<file path="src/rtl/matvec_sequencer_if.sv">
// Handshake bundle between the matrix-vector sequencer and its producers/consumers.
// master = sequencer side, slave = environment (x/row source, inner_product unit, y sink).
interface matvec_sequencer_if #(
   parameter int N = 4,
   parameter int M = 2
);
   logic [N-1:0][31:0] input_x;
   logic               input_x_stb;
   logic               input_x_ack;
   logic [N-1:0][31:0] input_row;
   logic               input_row_stb;
   logic               input_row_ack;
   logic [N-1:0][31:0] ip_v1;
   logic [N-1:0][31:0] ip_v2;
   logic               ip_v1_stb;
   logic               ip_v2_stb;
   logic               ip_v1_ack;
   logic               ip_v2_ack;
   logic [31:0]        ip_prod;
   logic               ip_prod_stb;
   logic               ip_prod_ack;
   logic [M-1:0][31:0] output_y;
   logic               output_y_stb;
   logic               output_y_ack;

   modport master (
      input  input_x, input_x_stb, output input_x_ack,
      input  input_row, input_row_stb, output input_row_ack,
      output ip_v1, ip_v2, ip_v1_stb, ip_v2_stb,
      input  ip_v1_ack, ip_v2_ack,
      input  ip_prod, ip_prod_stb, output ip_prod_ack,
      output output_y, output_y_stb, input output_y_ack
   );

   modport slave (
      output input_x, input_x_stb, input input_x_ack,
      output input_row, input_row_stb, input input_row_ack,
      input  ip_v1, ip_v2, ip_v1_stb, ip_v2_stb,
      output ip_v1_ack, ip_v2_ack,
      output ip_prod, ip_prod_stb, input ip_prod_ack,
      input  output_y, output_y_stb, output output_y_ack
   );
endinterface

</file>
<file path="src/rtl/matvec_sequencer.sv">
// y = W*x by feeding M rows through one shared inner_product unit; ~M*(3+L_ip) cycles per pass.
// Every handshake output is a register; each stage stalls indefinitely on its partner's ack/stb.
module matvec_sequencer #(
   parameter int N = 4,
   parameter int M = 2
) (
   input  logic             clk,
   input  logic             rst,
   matvec_sequencer_if.master bus
);
   localparam int RW = (M > 1) ? $clog2(M) : 1;

   typedef enum logic [2:0] {IDLE, LOAD_ROW, ISSUE, WAIT_PROD, OUTPUT} state_t;

   state_t             state;
   logic [RW-1:0]      r;
   logic [N-1:0][31:0] x_vec;
   logic [N-1:0][31:0] row_vec;
   logic [M-1:0][31:0] y_vec;
   logic               x_ack;
   logic               row_ack;
   logic               v1_stb;
   logic               v2_stb;
   logic               prod_ack;
   logic               y_stb;

   assign bus.input_x_ack   = x_ack;
   assign bus.input_row_ack = row_ack;
   assign bus.ip_v1         = row_vec;
   assign bus.ip_v2         = x_vec;
   assign bus.ip_v1_stb     = v1_stb;
   assign bus.ip_v2_stb     = v2_stb;
   assign bus.ip_prod_ack   = prod_ack;
   assign bus.output_y      = y_vec;
   assign bus.output_y_stb  = y_stb;

   always_ff @(posedge clk or negedge rst) begin
      if (!rst) begin
         state    <= IDLE;
         r        <= '0;
         x_vec    <= '0;
         row_vec  <= '0;
         y_vec    <= '0;
         x_ack    <= 1'b0;
         row_ack  <= 1'b0;
         v1_stb   <= 1'b0;
         v2_stb   <= 1'b0;
         prod_ack <= 1'b0;
         y_stb    <= 1'b0;
      end else begin
         case (state)
            IDLE: begin
               // x_ack rises one cycle after reset release, then stays up until x is taken
               x_ack <= 1'b1;
               if (bus.input_x_stb && x_ack) begin
                  x_vec   <= bus.input_x;
                  r       <= '0;
                  x_ack   <= 1'b0;
                  row_ack <= 1'b1;
                  state   <= LOAD_ROW;
               end
            end
            LOAD_ROW: begin
               if (bus.input_row_stb && row_ack) begin
                  row_vec <= bus.input_row;
                  row_ack <= 1'b0;
                  v1_stb  <= 1'b1;
                  v2_stb  <= 1'b1;
                  state   <= ISSUE;
               end
            end
            ISSUE: begin
               if (v1_stb && bus.ip_v1_ack) v1_stb <= 1'b0;
               if (v2_stb && bus.ip_v2_ack) v2_stb <= 1'b0;
               // both operands may complete in the same cycle or in separate ones
               if ((!v1_stb || bus.ip_v1_ack) && (!v2_stb || bus.ip_v2_ack)) begin
                  prod_ack <= 1'b1;
                  state    <= WAIT_PROD;
               end
            end
            WAIT_PROD: begin
               if (bus.ip_prod_stb && prod_ack) begin
                  for (int i = 0; i < M; i++) begin
                     if (r == RW'(i)) y_vec[i] <= bus.ip_prod;
                  end
                  prod_ack <= 1'b0;
                  if (r == RW'(M - 1)) begin
                     y_stb <= 1'b1;
                     state <= OUTPUT;
                  end else begin
                     r       <= r + RW'(1);
                     row_ack <= 1'b1;
                     state   <= LOAD_ROW;
                  end
               end
            end
            OUTPUT: begin
               if (y_stb && bus.output_y_ack) begin
                  y_stb <= 1'b0;
                  x_ack <= 1'b1;
                  state <= IDLE;
               end
            end
            default: state <= IDLE;
         endcase
      end
   end
endmodule

</file>
<file path="src/flat_wrapper.sv">
// flat-port wrapper written by rule: the top's interface ports become plain ports
module matvec_sequencer_flat 
#(
   parameter int N = 4,
   parameter int M = 2
)
  (clk, rst, bus_input_x, bus_input_x_stb, bus_input_x_ack, bus_input_row, bus_input_row_stb, bus_input_row_ack, bus_ip_v1, bus_ip_v2, bus_ip_v1_stb, bus_ip_v2_stb, bus_ip_v1_ack, bus_ip_v2_ack, bus_ip_prod, bus_ip_prod_stb, bus_ip_prod_ack, bus_output_y, bus_output_y_stb, bus_output_y_ack);
  matvec_sequencer_if #(.N(N), .M(M)) bus_i ();
  input  logic clk;
  input  logic rst;
  input wire logic [$bits(bus_i.input_x)-1:0] bus_input_x;
  input wire logic [$bits(bus_i.input_x_stb)-1:0] bus_input_x_stb;
  output wire logic [$bits(bus_i.input_x_ack)-1:0] bus_input_x_ack;
  input wire logic [$bits(bus_i.input_row)-1:0] bus_input_row;
  input wire logic [$bits(bus_i.input_row_stb)-1:0] bus_input_row_stb;
  output wire logic [$bits(bus_i.input_row_ack)-1:0] bus_input_row_ack;
  output wire logic [$bits(bus_i.ip_v1)-1:0] bus_ip_v1;
  output wire logic [$bits(bus_i.ip_v2)-1:0] bus_ip_v2;
  output wire logic [$bits(bus_i.ip_v1_stb)-1:0] bus_ip_v1_stb;
  output wire logic [$bits(bus_i.ip_v2_stb)-1:0] bus_ip_v2_stb;
  input wire logic [$bits(bus_i.ip_v1_ack)-1:0] bus_ip_v1_ack;
  input wire logic [$bits(bus_i.ip_v2_ack)-1:0] bus_ip_v2_ack;
  input wire logic [$bits(bus_i.ip_prod)-1:0] bus_ip_prod;
  input wire logic [$bits(bus_i.ip_prod_stb)-1:0] bus_ip_prod_stb;
  output wire logic [$bits(bus_i.ip_prod_ack)-1:0] bus_ip_prod_ack;
  output wire logic [$bits(bus_i.output_y)-1:0] bus_output_y;
  output wire logic [$bits(bus_i.output_y_stb)-1:0] bus_output_y_stb;
  input wire logic [$bits(bus_i.output_y_ack)-1:0] bus_output_y_ack;
  assign bus_i.input_x = bus_input_x;
  assign bus_i.input_x_stb = bus_input_x_stb;
  assign bus_input_x_ack = bus_i.input_x_ack;
  assign bus_i.input_row = bus_input_row;
  assign bus_i.input_row_stb = bus_input_row_stb;
  assign bus_input_row_ack = bus_i.input_row_ack;
  assign bus_ip_v1 = bus_i.ip_v1;
  assign bus_ip_v2 = bus_i.ip_v2;
  assign bus_ip_v1_stb = bus_i.ip_v1_stb;
  assign bus_ip_v2_stb = bus_i.ip_v2_stb;
  assign bus_i.ip_v1_ack = bus_ip_v1_ack;
  assign bus_i.ip_v2_ack = bus_ip_v2_ack;
  assign bus_i.ip_prod = bus_ip_prod;
  assign bus_i.ip_prod_stb = bus_ip_prod_stb;
  assign bus_ip_prod_ack = bus_i.ip_prod_ack;
  assign bus_output_y = bus_i.output_y;
  assign bus_output_y_stb = bus_i.output_y_stb;
  assign bus_i.output_y_ack = bus_output_y_ack;
  matvec_sequencer #(.N(N), .M(M)) u_core (.clk(clk), .rst(rst), .bus(bus_i));
endmodule
</file>
<file path="config.mk">
export PLATFORM = ihp-sg13g2
export DESIGN_NAME = matvec_sequencer_flat
export DESIGN_NICKNAME = d
export VERILOG_FILES = /design/src/rtl/matvec_sequencer_if.sv /design/src/rtl/matvec_sequencer.sv /design/src/flat_wrapper.sv
export SDC_FILE = /design/constraint.sdc
export NUM_CORES = 1
export LEC_CHECK = 0
export BUFFER_PORTS_ARGS = -buffer_cell sg13g2_buf_1
export CAP_MARGIN = 30
export CORE_ASPECT_RATIO = 0.75
export CORE_UTILIZATION = 44
export DETAILED_ROUTE_END_ITERATION = 12
export GPL_TIMING_DRIVEN = 0
export PLACE_DENSITY = 0.76
export SYNTH_ARGS = -nofsm -noshare
export SYNTH_HDL_FRONTEND = slang
export SYNTH_SLANG_ARGS = --single-unit
export TNS_END_PERCENT = 10
</file>
<file path="constraint.sdc">
create_clock -name clk -period 1 [get_ports clk]
set_input_delay 0.1 -clock clk [delete_from_list [all_inputs] [get_ports clk]]
set_output_delay 0.1 -clock clk [all_outputs]
set_load 0.02 [all_outputs]
</file>
==> results.py, run 1 <==
metrics = {
    "power": {
        "clkPwrFrac_pct": 19.8,
        "p_leak_nw": 1390,
        "intPower_mw": 43.5,
        "power_mw": 59.6,
        "seq_power_share_pct": 49.4,
        "switching_share_pct": 27.0,
        "p_switching_mw": 16.1,
        "pwr-share-comb_pct": 30.8,
        "vdd_drop_max_v": 0.0234,
        "powerDensity_mw_per_mm2": 1580,
    },
    "die": {
        "die_area_mm2": 0.0712,
        "io_pins": 622,
        "fp.dieW_um": 302,
        "start_util_pct": 45.0,
        "coreArea_mm2": 0.0525,
        "n_tap_cell": 0,
        "die_y_um": 236,
        "rows": 52,
    },
    "synth": {
        "synth-main-ff-cell": "dfrbpq_1",
        "netlist_area_mm2": 0.0236,
        "yosysSeqAreaShare_pct": 68.5,
        "ys_ff_latch": 330,
        "avgSynthCellArea_um2": 31.7,
        "synthTopCellsByArea": "dfrbpq_1 (69%), mux2_1 (25%), buf_8 (2.4%)",
        "syn_inst": 743,
        "synth_comb_area_leader": "multiplexers",
        "yosys.area_share.simple_pct": 1.32,
        "synth_top_area_share_pct": 68.5,
        "synth.distinct_cells": 29,
        "synth_compound_area_share_pct": 0.677,
        "synth_area_leader_cell": "dfrbpq_1",
        "synth_nets": 1039,
        "muxShareOfSynthArea_pct": 24.6,
        "synth_xor_area_share_pct": 0,
        "yosys_warnings": 1,
    },
    "worst_setup_path": {
        "critPathSlowestCell": "dfrbpq_2",
        "endpoint_kind": "flip-flop",
        "start_kind": "flip-flop",
        "path_class": "reg -> reg",
        "crit_top_cell": "buf_16",
        "cp.arrival_ns": 1.44,
        "cp.required_ns": 1.18,
        "crit_path_max_fanout": 8,
        "slowest_delay_ns": 0.20,
        "cp_cell_sequence": "buf_16, nor2_2, and3_2, buf_8, buf_16, buf_16, buf_16, buf_16, mux2_1",
    },
    "route": {
        "viasPerCell": 6.11,
        "routed_wl_um": 77300,
        "first_pass_iters": 5,
        "drtIter0Drc": 803,
        "vias": 11200,
        "ant_nets": 0,
        "wire_per_inst_um": 42.2,
        "route.detailed.drc": 0,
    },
    "grt": {
        "grt_pass1_wl_um": 104000,
        "grt_max_degree": 9,
        "grt_remaining_overflow": 0,
        "grt_usage_pct": 13.0,
        "grt_pass1_vias": 11800,
        "antenna_found_initial": 0,
    },
    "sta": {
        "fin_crit_sh_pct": 126,
        "max_freq_mhz": 797,
        "slew_headroom_pct": 88.3,
        "drv_slew": 0,
        "hold_viol_final": 0,
        "worst_slew_pin_slew_ns": 0.292,
        "setup_viol": 317,
        "min_period_ns": 1.26,
        "setup_tns_ns": -49.63,
        "skew_ns": 0.0127,
        "timing.final.ws_setup_ns": -0.255,
        "rsz0062_at_grt": "true",
        "fanout_violations": 0,
    },
    "placed_design": {
        "pre_cts_slack_ns": -1.21,
        "port_buffers": 621,
        "dpl.hpwl_um": 48600,
        "gp_congestion": 0.633,
    },
    "clocking": {
        "ctsLongestPathBuffers": 3,
        "path_clk_slew_ns": 0.03,
        "cts_root_buf": "buf_8",
        "cts.sinks": 330,
        "cts_made_buffers": 51,
        "cts_tree": "built",
        "h-tree-depth": 3,
        "worstSkewPairLatency_ns": 0.33,
    },
    "cells_and_area": {
        "final_cell_mix": "buf_1 (683), dfrbpq_1 (326), mux2_1 (320), dlygate4sd3_1 (289), buf_16 (101)",
        "area_growth_pct": 60.3,
        "final_common_cell": "buf_1",
        "layout-drive-gt1-share_pct": 9.28,
        "final_core_util_pct": 72.1,
        "nets": 2123,
        "antennaDiodeCount": 0,
    },
    "status": {
        "failed_checks": "setup timing",
        "status": "finished, violations left",
    },
    "flow_run": {
        "maxCapViolCount": 0,
    },
    "hold_path": {
        "min_path_type": "in -> reg",
    },
}
per-stage QoR:
| step | area, µm² | hold WS [ns] | instances |
|---|---|---|---|
| 2_1_floorplan | 23700 | 0.197 | 743 |
| 3_3_place_gp | 28200 | 0.287 | 1364 |
| 3_5_place_dp | 28900 | 0.289 | 1457 |
| 4_1_cts | 37500 | 0.00146 | 1824 |
| 5_1_grt | 37800 | 0.0120 | 1832 |
| 6_report | 37800 | 0.0348 | 1832 |
sequential cells by signal, summed over array words and instances, names as in the netlist:
signal	count
u_core.bus.ip_v1	128
u_core.bus.ip_v2	128
u_core.bus.output_y	64
u_core.state	3
u_core.bus.input_row_ack	1
u_core.bus.input_x_ack	1
u_core.bus.ip_prod_ack	1
u_core.bus.ip_v1_stb	1
u_core.bus.ip_v2_stb	1
u_core.bus.output_y_stb	1
u_core.r	1
timing repair:
action / CTS / global route
hold buffers: 289 / 0
resized for setup: 155 / 20
setup endpoints to repair: 366 / 350
pin swaps: 5 / 2
endpoints found under the hold margin: 321 / 0
gates cloned: 0 / 0
setup buffers: 23 / 8
critical path, delay by kind of cell (launching register included):
family,cells,cell delay (ns)
buffers and inverters,6,0.47
multiplexers,1,0.19
flip-flops,1,0.20
AND/OR/NAND/NOR,2,0.22
cell usage after synthesis (3+ instances only):
master    number
buf_8         24
nand2b_1       3
buf_4          5
mux2_1       320
o21ai_1        6
nand3_1        3
and3_1         3
dfrbpq_1     330
nand2_1        5
a21oi_1        6
inv_1          6
buf_16        10
per-layer routing:
layer / track usage, % / vias to the layer above / wire length [µm]
Metal2: 33.8 / 5653 / 43000
Metal3: 18.6 / 431 / 30300
Metal1: - / 5101 / -
Metal4: 1.26 / 0 / 4040
Metal5: 0 / - / 0
cells by family after synthesis:
logic type             Yosys count
buffers and inverters           47
multiplexers                   320
AND/OR/NAND/NOR                 30
AO/OA/AOI/OAI                   16
flip-flops                     330
area by class of cell:
type	instances	area [µm²]
plain buffers	38	1270
clock buffers	58	2430
fillers	1867	14600
inverters	6	34.5
multi-input cells	366	6280
flip-flops and latches	330	16200
repair buffers	1034	11600
path summary, 6_finish.rpt:
| path | to | slack [ns] | cells after the start | from |
|---|---|---|---|---|
| worst max-delay path | u_core.bus.ip_v1[49] | -0.26 | 9 | u_core.state[2] |
| worst min-delay path | u_core.bus.ip_v1_stb | 0.03 | 4 | bus_ip_v1_ack |
| worst max register to register | u_core.bus.ip_v1[49] | -0.26 | 9 | u_core.state[2] |
| worst min register to register | u_core.bus.output_y[41] | 0.31 | 1 | u_core.bus.output_y[41] |
| max in group asynchronous | u_core.bus.ip_v2[46] | 0.03 | 5 | rst |
| min in group asynchronous | u_core.bus.output_y[0] | 0.34 | 3 | rst |
power by group through the flow:
stage | clock, mW | sequential [mW] | combinational (mW)
final | 11.8 | 29.4 | 18.3
after global routing | 12.3 | 29.8 | 19.2
after CTS | 11.7 | 28.9 | 17.5
after detailed placement | 0 | 29.0 | 15.5
after global placement | 0 | 29.4 | 15.0
after floorplan | 0 | 32.2 | 5.98
Note: power is estimated with default switching activity, not from simulation.
==> run 2: changes to the inputs <==
==> constraint.sdc (replaced) <==
create_clock -name clk -period 1 [get_ports clk]
set_input_delay 0.3 -clock clk [delete_from_list [all_inputs] [get_ports clk]]
set_output_delay 0.3 -clock clk [all_outputs]
set_load 0.02 [all_outputs]
==> results.py, run 2 (same netlist as run 1, synthesis figures left out) <==
metrics = {
    "route": {
        "drtIter0Drc": 373,
        "wl_metal3_um": 26400,
        "routed_wl_um": 60100,
        "top_layer": "Metal5",
        "wire_per_inst_um": 39.0,
        "viasPerCell": 5.70,
        "wl_metal4_um": 639,
        "route.detailed.drc": 0,
        "vias": 8777,
        "ant_nets": 0,
        "wirelength_metal2_um": 33000,
        "first_pass_iters": 4,
    },
    "die": {
        "start_util_pct": 45.0,
        "coreArea_mm2": 0.0525,
        "die_y_um": 236,
        "die_area_mm2": 0.0712,
        "fp.dieW_um": 302,
        "n_tap_cell": 0,
        "io_pins": 622,
        "rows": 52,
    },
    "sta": {
        "max_freq_mhz": 819,
        "skew_ns": 0.00626,
        "rsz0062_at_grt": "true",
        "drv_slew": 0,
        "holdWs_ns": 0.170,
        "fin_crit_sh_pct": 122,
        "min_period_ns": 1.22,
        "slew_headroom_pct": 90.3,
        "worst_slew_pin_slew_ns": 0.242,
        "hold_viol_final": 0,
        "setup_viol": 310,
        "fanout_violations": 0,
        "timing.final.ws_setup_ns": -0.220,
    },
    "flow_run": {
        "maxCapViolCount": 0,
    },
    "worst_setup_path": {
        "cp.required_ns": 1.19,
        "endpoint_kind": "flip-flop",
        "crit_path_max_fanout": 8,
        "cp.arrival_ns": 1.41,
        "path_class": "reg -> reg",
        "start_kind": "flip-flop",
    },
    "power": {
        "powerDensity_mw_per_mm2": 1750,
        "pwr-share-comb_pct": 30.2,
        "intPower_mw": 43.6,
        "p_leak_nw": 1540,
        "seq_power_share_pct": 49.7,
        "switching_share_pct": 25.2,
        "p_switching_mw": 14.7,
        "vdd_drop_max_v": 0.0311,
        "clkPwrFrac_pct": 20.0,
    },
    "clocking": {
        "h-tree-depth": 3,
        "cts_root_buf": "buf_8",
        "worstSkewPairLatency_ns": 0.32,
        "path_clk_slew_ns": 0.03,
        "cts_made_buffers": 51,
        "ctsLongestPathBuffers": 3,
        "cts.sinks": 330,
        "cts_tree": "built",
    },
    "grt": {
        "grt_usage_pct": 10.5,
        "antenna_found_initial": 0,
        "grt_remaining_overflow": 0,
        "grt_pass1_vias": 9907,
        "grt_max_degree": 9,
        "grt_pass1_wl_um": 84100,
    },
    "cells_and_area": {
        "antennaDiodeCount": 0,
        "final_common_cell": "buf_1",
        "fillCellCount": 2322,
        "area_growth_pct": 41.4,
        "nets": 1831,
        "layout-drive-gt1-share_pct": 21.8,
        "fin_area_mm2": 0.0334,
        "final_cell_mix": "buf_1 (518), dfrbpq_1 (322), mux2_1 (320), buf_2 (172), buf_16 (97)",
    },
    "placed_design": {
        "pre_cts_slack_ns": -1.23,
        "dpl-instance-area_mm2": 0.0288,
        "dpl.hpwl_um": 48400,
        "gp_congestion": 0.643,
        "port_buffers": 621,
    },
    "status": {
        "status": "finished, violations left",
        "failed_checks": "setup timing",
    },
    "hold_path": {
        "min_path_type": "in -> reg",
    },
}
[run 2: worst max-delay path: stages (launching register included)]
cell	delay, ns
dfrbpq_2	0.19
buf_8	0.08
nor2_2	0.07
buf_1	0.08
and3_1	0.12
buf_8	0.09
buf_16	0.07
buf_16	0.08
buf_8	0.09
buf_16	0.08
mux2_1	0.16
[run 2: final timing paths]
| path | from | end | slack [ns] | cells after the start |
|---|---|---|---|---|
| min in group asynchronous | rst | u_core.bus.ip_v2[63] | 0.49 | 3 |
| max in group asynchronous | rst | u_core.bus.ip_v1[48] | 0.09 | 5 |
| min | bus_input_x[7] | u_core.bus.ip_v2[7] | 0.17 | 2 |
| max | u_core.state[1] | u_core.bus.ip_v1[22] | -0.22 | 10 |
| min reg2reg | u_core.bus.ip_v2[9] | u_core.bus.ip_v2[9] | 0.31 | 1 |
| max reg2reg | u_core.state[1] | u_core.bus.ip_v1[22] | -0.22 | 10 |
[run 2: power by group through the flow]
stage | clock network [mW] | logic, mW | registers [mW]
after CTS | 11.7 | 16.8 | 28.9
after global placement | 0 | 15.1 | 29.4
after floorplan | 0 | 5.96 | 32.2
after detailed placement | 0 | 15.5 | 28.9
after global routing | 12.2 | 18.6 | 29.5
final | 11.7 | 17.6 | 29.0
[run 2: cell type report]
class / instances / area (µm²) / share of cell area, %
Clock buffer: 58 / 2430 / 7.30
Multi-Input combinational cell: 366 / 6290 / 18.8
Timing Repair Buffer: 741 / 7160 / 21.5
Sequential cell: 330 / 16200 / 48.5
Inverter: 6 / 38.1 / 0.114
Buffer: 39 / 1250 / 3.76
[run 2: per-layer routing]
layer | GRT usage [%] | up-vias
Metal1 | - | 4507
Metal2 | 25.7 | 4199
Metal3 | 17.1 | 68
Metal4 | 0.252 | 3
Metal5 | 0 | -
[run 2: stage by stage]
stage,power [mW],std cells,utilization (%),TNS [ns]
after floorplan,38.2,743,-,-16.80
after global placement,44.4,1364,53.7,-2373.01
after detailed placement,44.4,1457,55.0,-326.65
after CTS,57.4,1533,62.4,-48.11
after global routing,60.3,1540,63.6,-67.47
final,58.3,1540,63.6,-48.03
[run 2: timing repair]
item | CTS | global route
gates resized for setup | 166 | 180
endpoints found under the setup margin | 400 | 515
endpoints found under the hold margin | 0 | 0
setup buffers | 21 | 15
hold buffers | 0 | 0
pin swaps | 6 | 6
==> run 3: changes to the inputs <==
--- a/config.mk
+++ b/config.mk
@@ -7,11 +7,13 @@
 export LEC_CHECK = 0
 export BUFFER_PORTS_ARGS = -buffer_cell sg13g2_buf_1
 export CAP_MARGIN = 30
+export CELL_PAD_IN_SITES_DETAIL_PLACEMENT = 2
+export CELL_PAD_IN_SITES_GLOBAL_PLACEMENT = 2
 export CORE_ASPECT_RATIO = 0.75
-export CORE_UTILIZATION = 44
+export CORE_UTILIZATION = 31
 export DETAILED_ROUTE_END_ITERATION = 12
 export GPL_TIMING_DRIVEN = 0
-export PLACE_DENSITY = 0.76
+export PLACE_DENSITY = 0.75
 export SYNTH_ARGS = -nofsm -noshare
 export SYNTH_HDL_FRONTEND = slang
 export SYNTH_SLANG_ARGS = --single-unit
==> results.py, run 3 (same netlist as run 1, synthesis figures left out) <==
metrics = {
    "sta": {
        "hold_viol_final": 0,
        "setup_viol": 314,
        "skew_ns": 0.00625,
        "min_period_ns": 1.22,
        "rsz0062_at_grt": "true",
        "holdWs_ns": 0.212,
        "slew_headroom_pct": 89.4,
        "fanout_violations": 0,
        "drv_slew": 0,
        "fin_crit_sh_pct": 122,
        "max_freq_mhz": 817,
        "timing.final.ws_setup_ns": -0.224,
        "worst_slew_pin_slew_ns": 0.267,
    },
    "route": {
        "vias": 9110,
        "first_pass_iters": 4,
        "ant_nets": 0,
        "drtIter0Drc": 363,
        "viasPerCell": 5.93,
        "routed_wl_um": 71800,
        "route.detailed.drc": 0,
        "wire_per_inst_um": 46.8,
    },
    "grt": {
        "grt_pass1_wl_um": 100000,
        "grt_max_degree": 9,
        "grt_remaining_overflow": 0,
        "grt_pass1_vias": 10600,
        "grt_usage_pct": 9.44,
        "antenna_found_initial": 0,
    },
    "cells_and_area": {
        "layout-drive-gt1-share_pct": 13.8,
        "area_growth_pct": 40.8,
        "final_common_cell": "buf_1",
        "final_cell_mix": "buf_1 (639), mux2_1 (320), dfrbpq_1 (319), buf_16 (100), buf_8 (39)",
        "nets": 1826,
        "antennaDiodeCount": 0,
        "fin_area_mm2": 0.0332,
    },
    "placed_design": {
        "gp_congestion": 0.626,
        "pre_cts_slack_ns": -1.32,
        "dpl-instance-area_mm2": 0.0289,
        "port_buffers": 621,
        "dpl.hpwl_um": 58700,
    },
    "flow_run": {
        "maxCapViolCount": 0,
    },
    "die": {
        "io_pins": 622,
        "coreArea_mm2": 0.0746,
        "fp.dieW_um": 354,
        "die_y_um": 274,
        "rows": 62,
        "start_util_pct": 31.6,
        "n_tap_cell": 0,
        "die_area_mm2": 0.0968,
    },
    "hold_path": {
        "min_path_type": "in -> reg",
    },
    "clocking": {
        "path_clk_slew_ns": 0.03,
        "cts_hold_buf": 0,
        "worstSkewPairLatency_ns": 0.28,
        "cts_made_buffers": 51,
        "h-tree-depth": 3,
        "cts_tree": "built",
        "cts_root_buf": "buf_16",
        "cts.sinks": 330,
        "ctsLongestPathBuffers": 3,
    },
    "worst_setup_path": {
        "cp.required_ns": 1.15,
        "crit_path_max_fanout": 8,
        "path_class": "reg -> reg",
        "endpoint_kind": "flip-flop",
        "cp.arrival_ns": 1.38,
        "start_kind": "flip-flop",
    },
    "power": {
        "p_leak_nw": 2880,
        "power_mw": 59.1,
        "vdd_drop_max_v": 0.0219,
        "powerDensity_mw_per_mm2": 1780,
    },
    "status": {
        "status": "finished, violations left",
        "failed_checks": "setup timing",
    },
}
==> run 3: critical path, stage by stage, from the launching register on <==
cell and delay [ns]:
dfrbpq_2 0.19, and2_2 0.11, buf_8 0.08, and3_1 0.12, buf_8 0.09, buf_16 0.08
buf_16 0.09, buf_8 0.08, buf_8 0.08, mux2_1 0.17
==> run 3: power by group <==
group,internal (mW),total (mW),switching (mW)
combinational,8.41,17.4,8.98
sequential,26.8,29.1,2.26
clock,8.43,12.6,4.19
total,43.6,59.1,15.4
==> run 3: cell type report <==
cell class | instances | area, µm²
Buffer | 39 | 1230
Clock buffer | 58 | 2630
Fill cell | 4394 | 41400
Inverter | 6 | 34.5
Multi-Input combinational cell | 366 | 6280
Sequential cell | 330 | 16200
Timing Repair Buffer | 736 | 6850
==> run 3: timing repair <==
| item | CTS | global route |
|---|---|---|
| setup buffers | 13 | 8 |
| endpoints found under the setup margin | 629 | 407 |
| pin swaps | 5 | 4 |
| gates resized for setup | 198 | 35 |
==> run 3: stage by stage <==
| step | cells | utilization (%) | TNS, ns |
|---|---|---|---|
| CTS | 1528 | 44.2 | -51.98 |
| detailed placement | 1460 | 38.7 | -426.60 |
| global placement | 1364 | 37.8 | -2497.80 |
| finish | 1535 | 44.5 | -46.37 |
| floorplan | 743 | - | -16.80 |
| global route | 1535 | 44.5 | -68.82 |
==> run 3: final timing paths <==
check                                         startpoint                       to  slack (ns)  cells after the start
worst min register to register   u_core.bus.output_y[52]  u_core.bus.output_y[52]        0.31                      1
worst max-delay path            u_core.bus.input_row_ack     u_core.bus.ip_v1[66]       -0.22                      9
max in group asynchronous                            rst      u_core.bus.ip_v2[0]        0.02                      5
worst min-delay path                   bus_input_row[32]     u_core.bus.ip_v1[32]        0.21                      2
worst max register to register  u_core.bus.input_row_ack     u_core.bus.ip_v1[66]       -0.22                      9
min in group asynchronous                            rst          u_core.state[1]        0.35                      2
==> run 3: routing by layer <==
layer	share of wire [%]	track usage, %	wire (µm)
Metal2	55	23.5	39700
Metal5	0	0	0
Metal3	44	15.0	31600
Metal4	0.75	0.0392	535
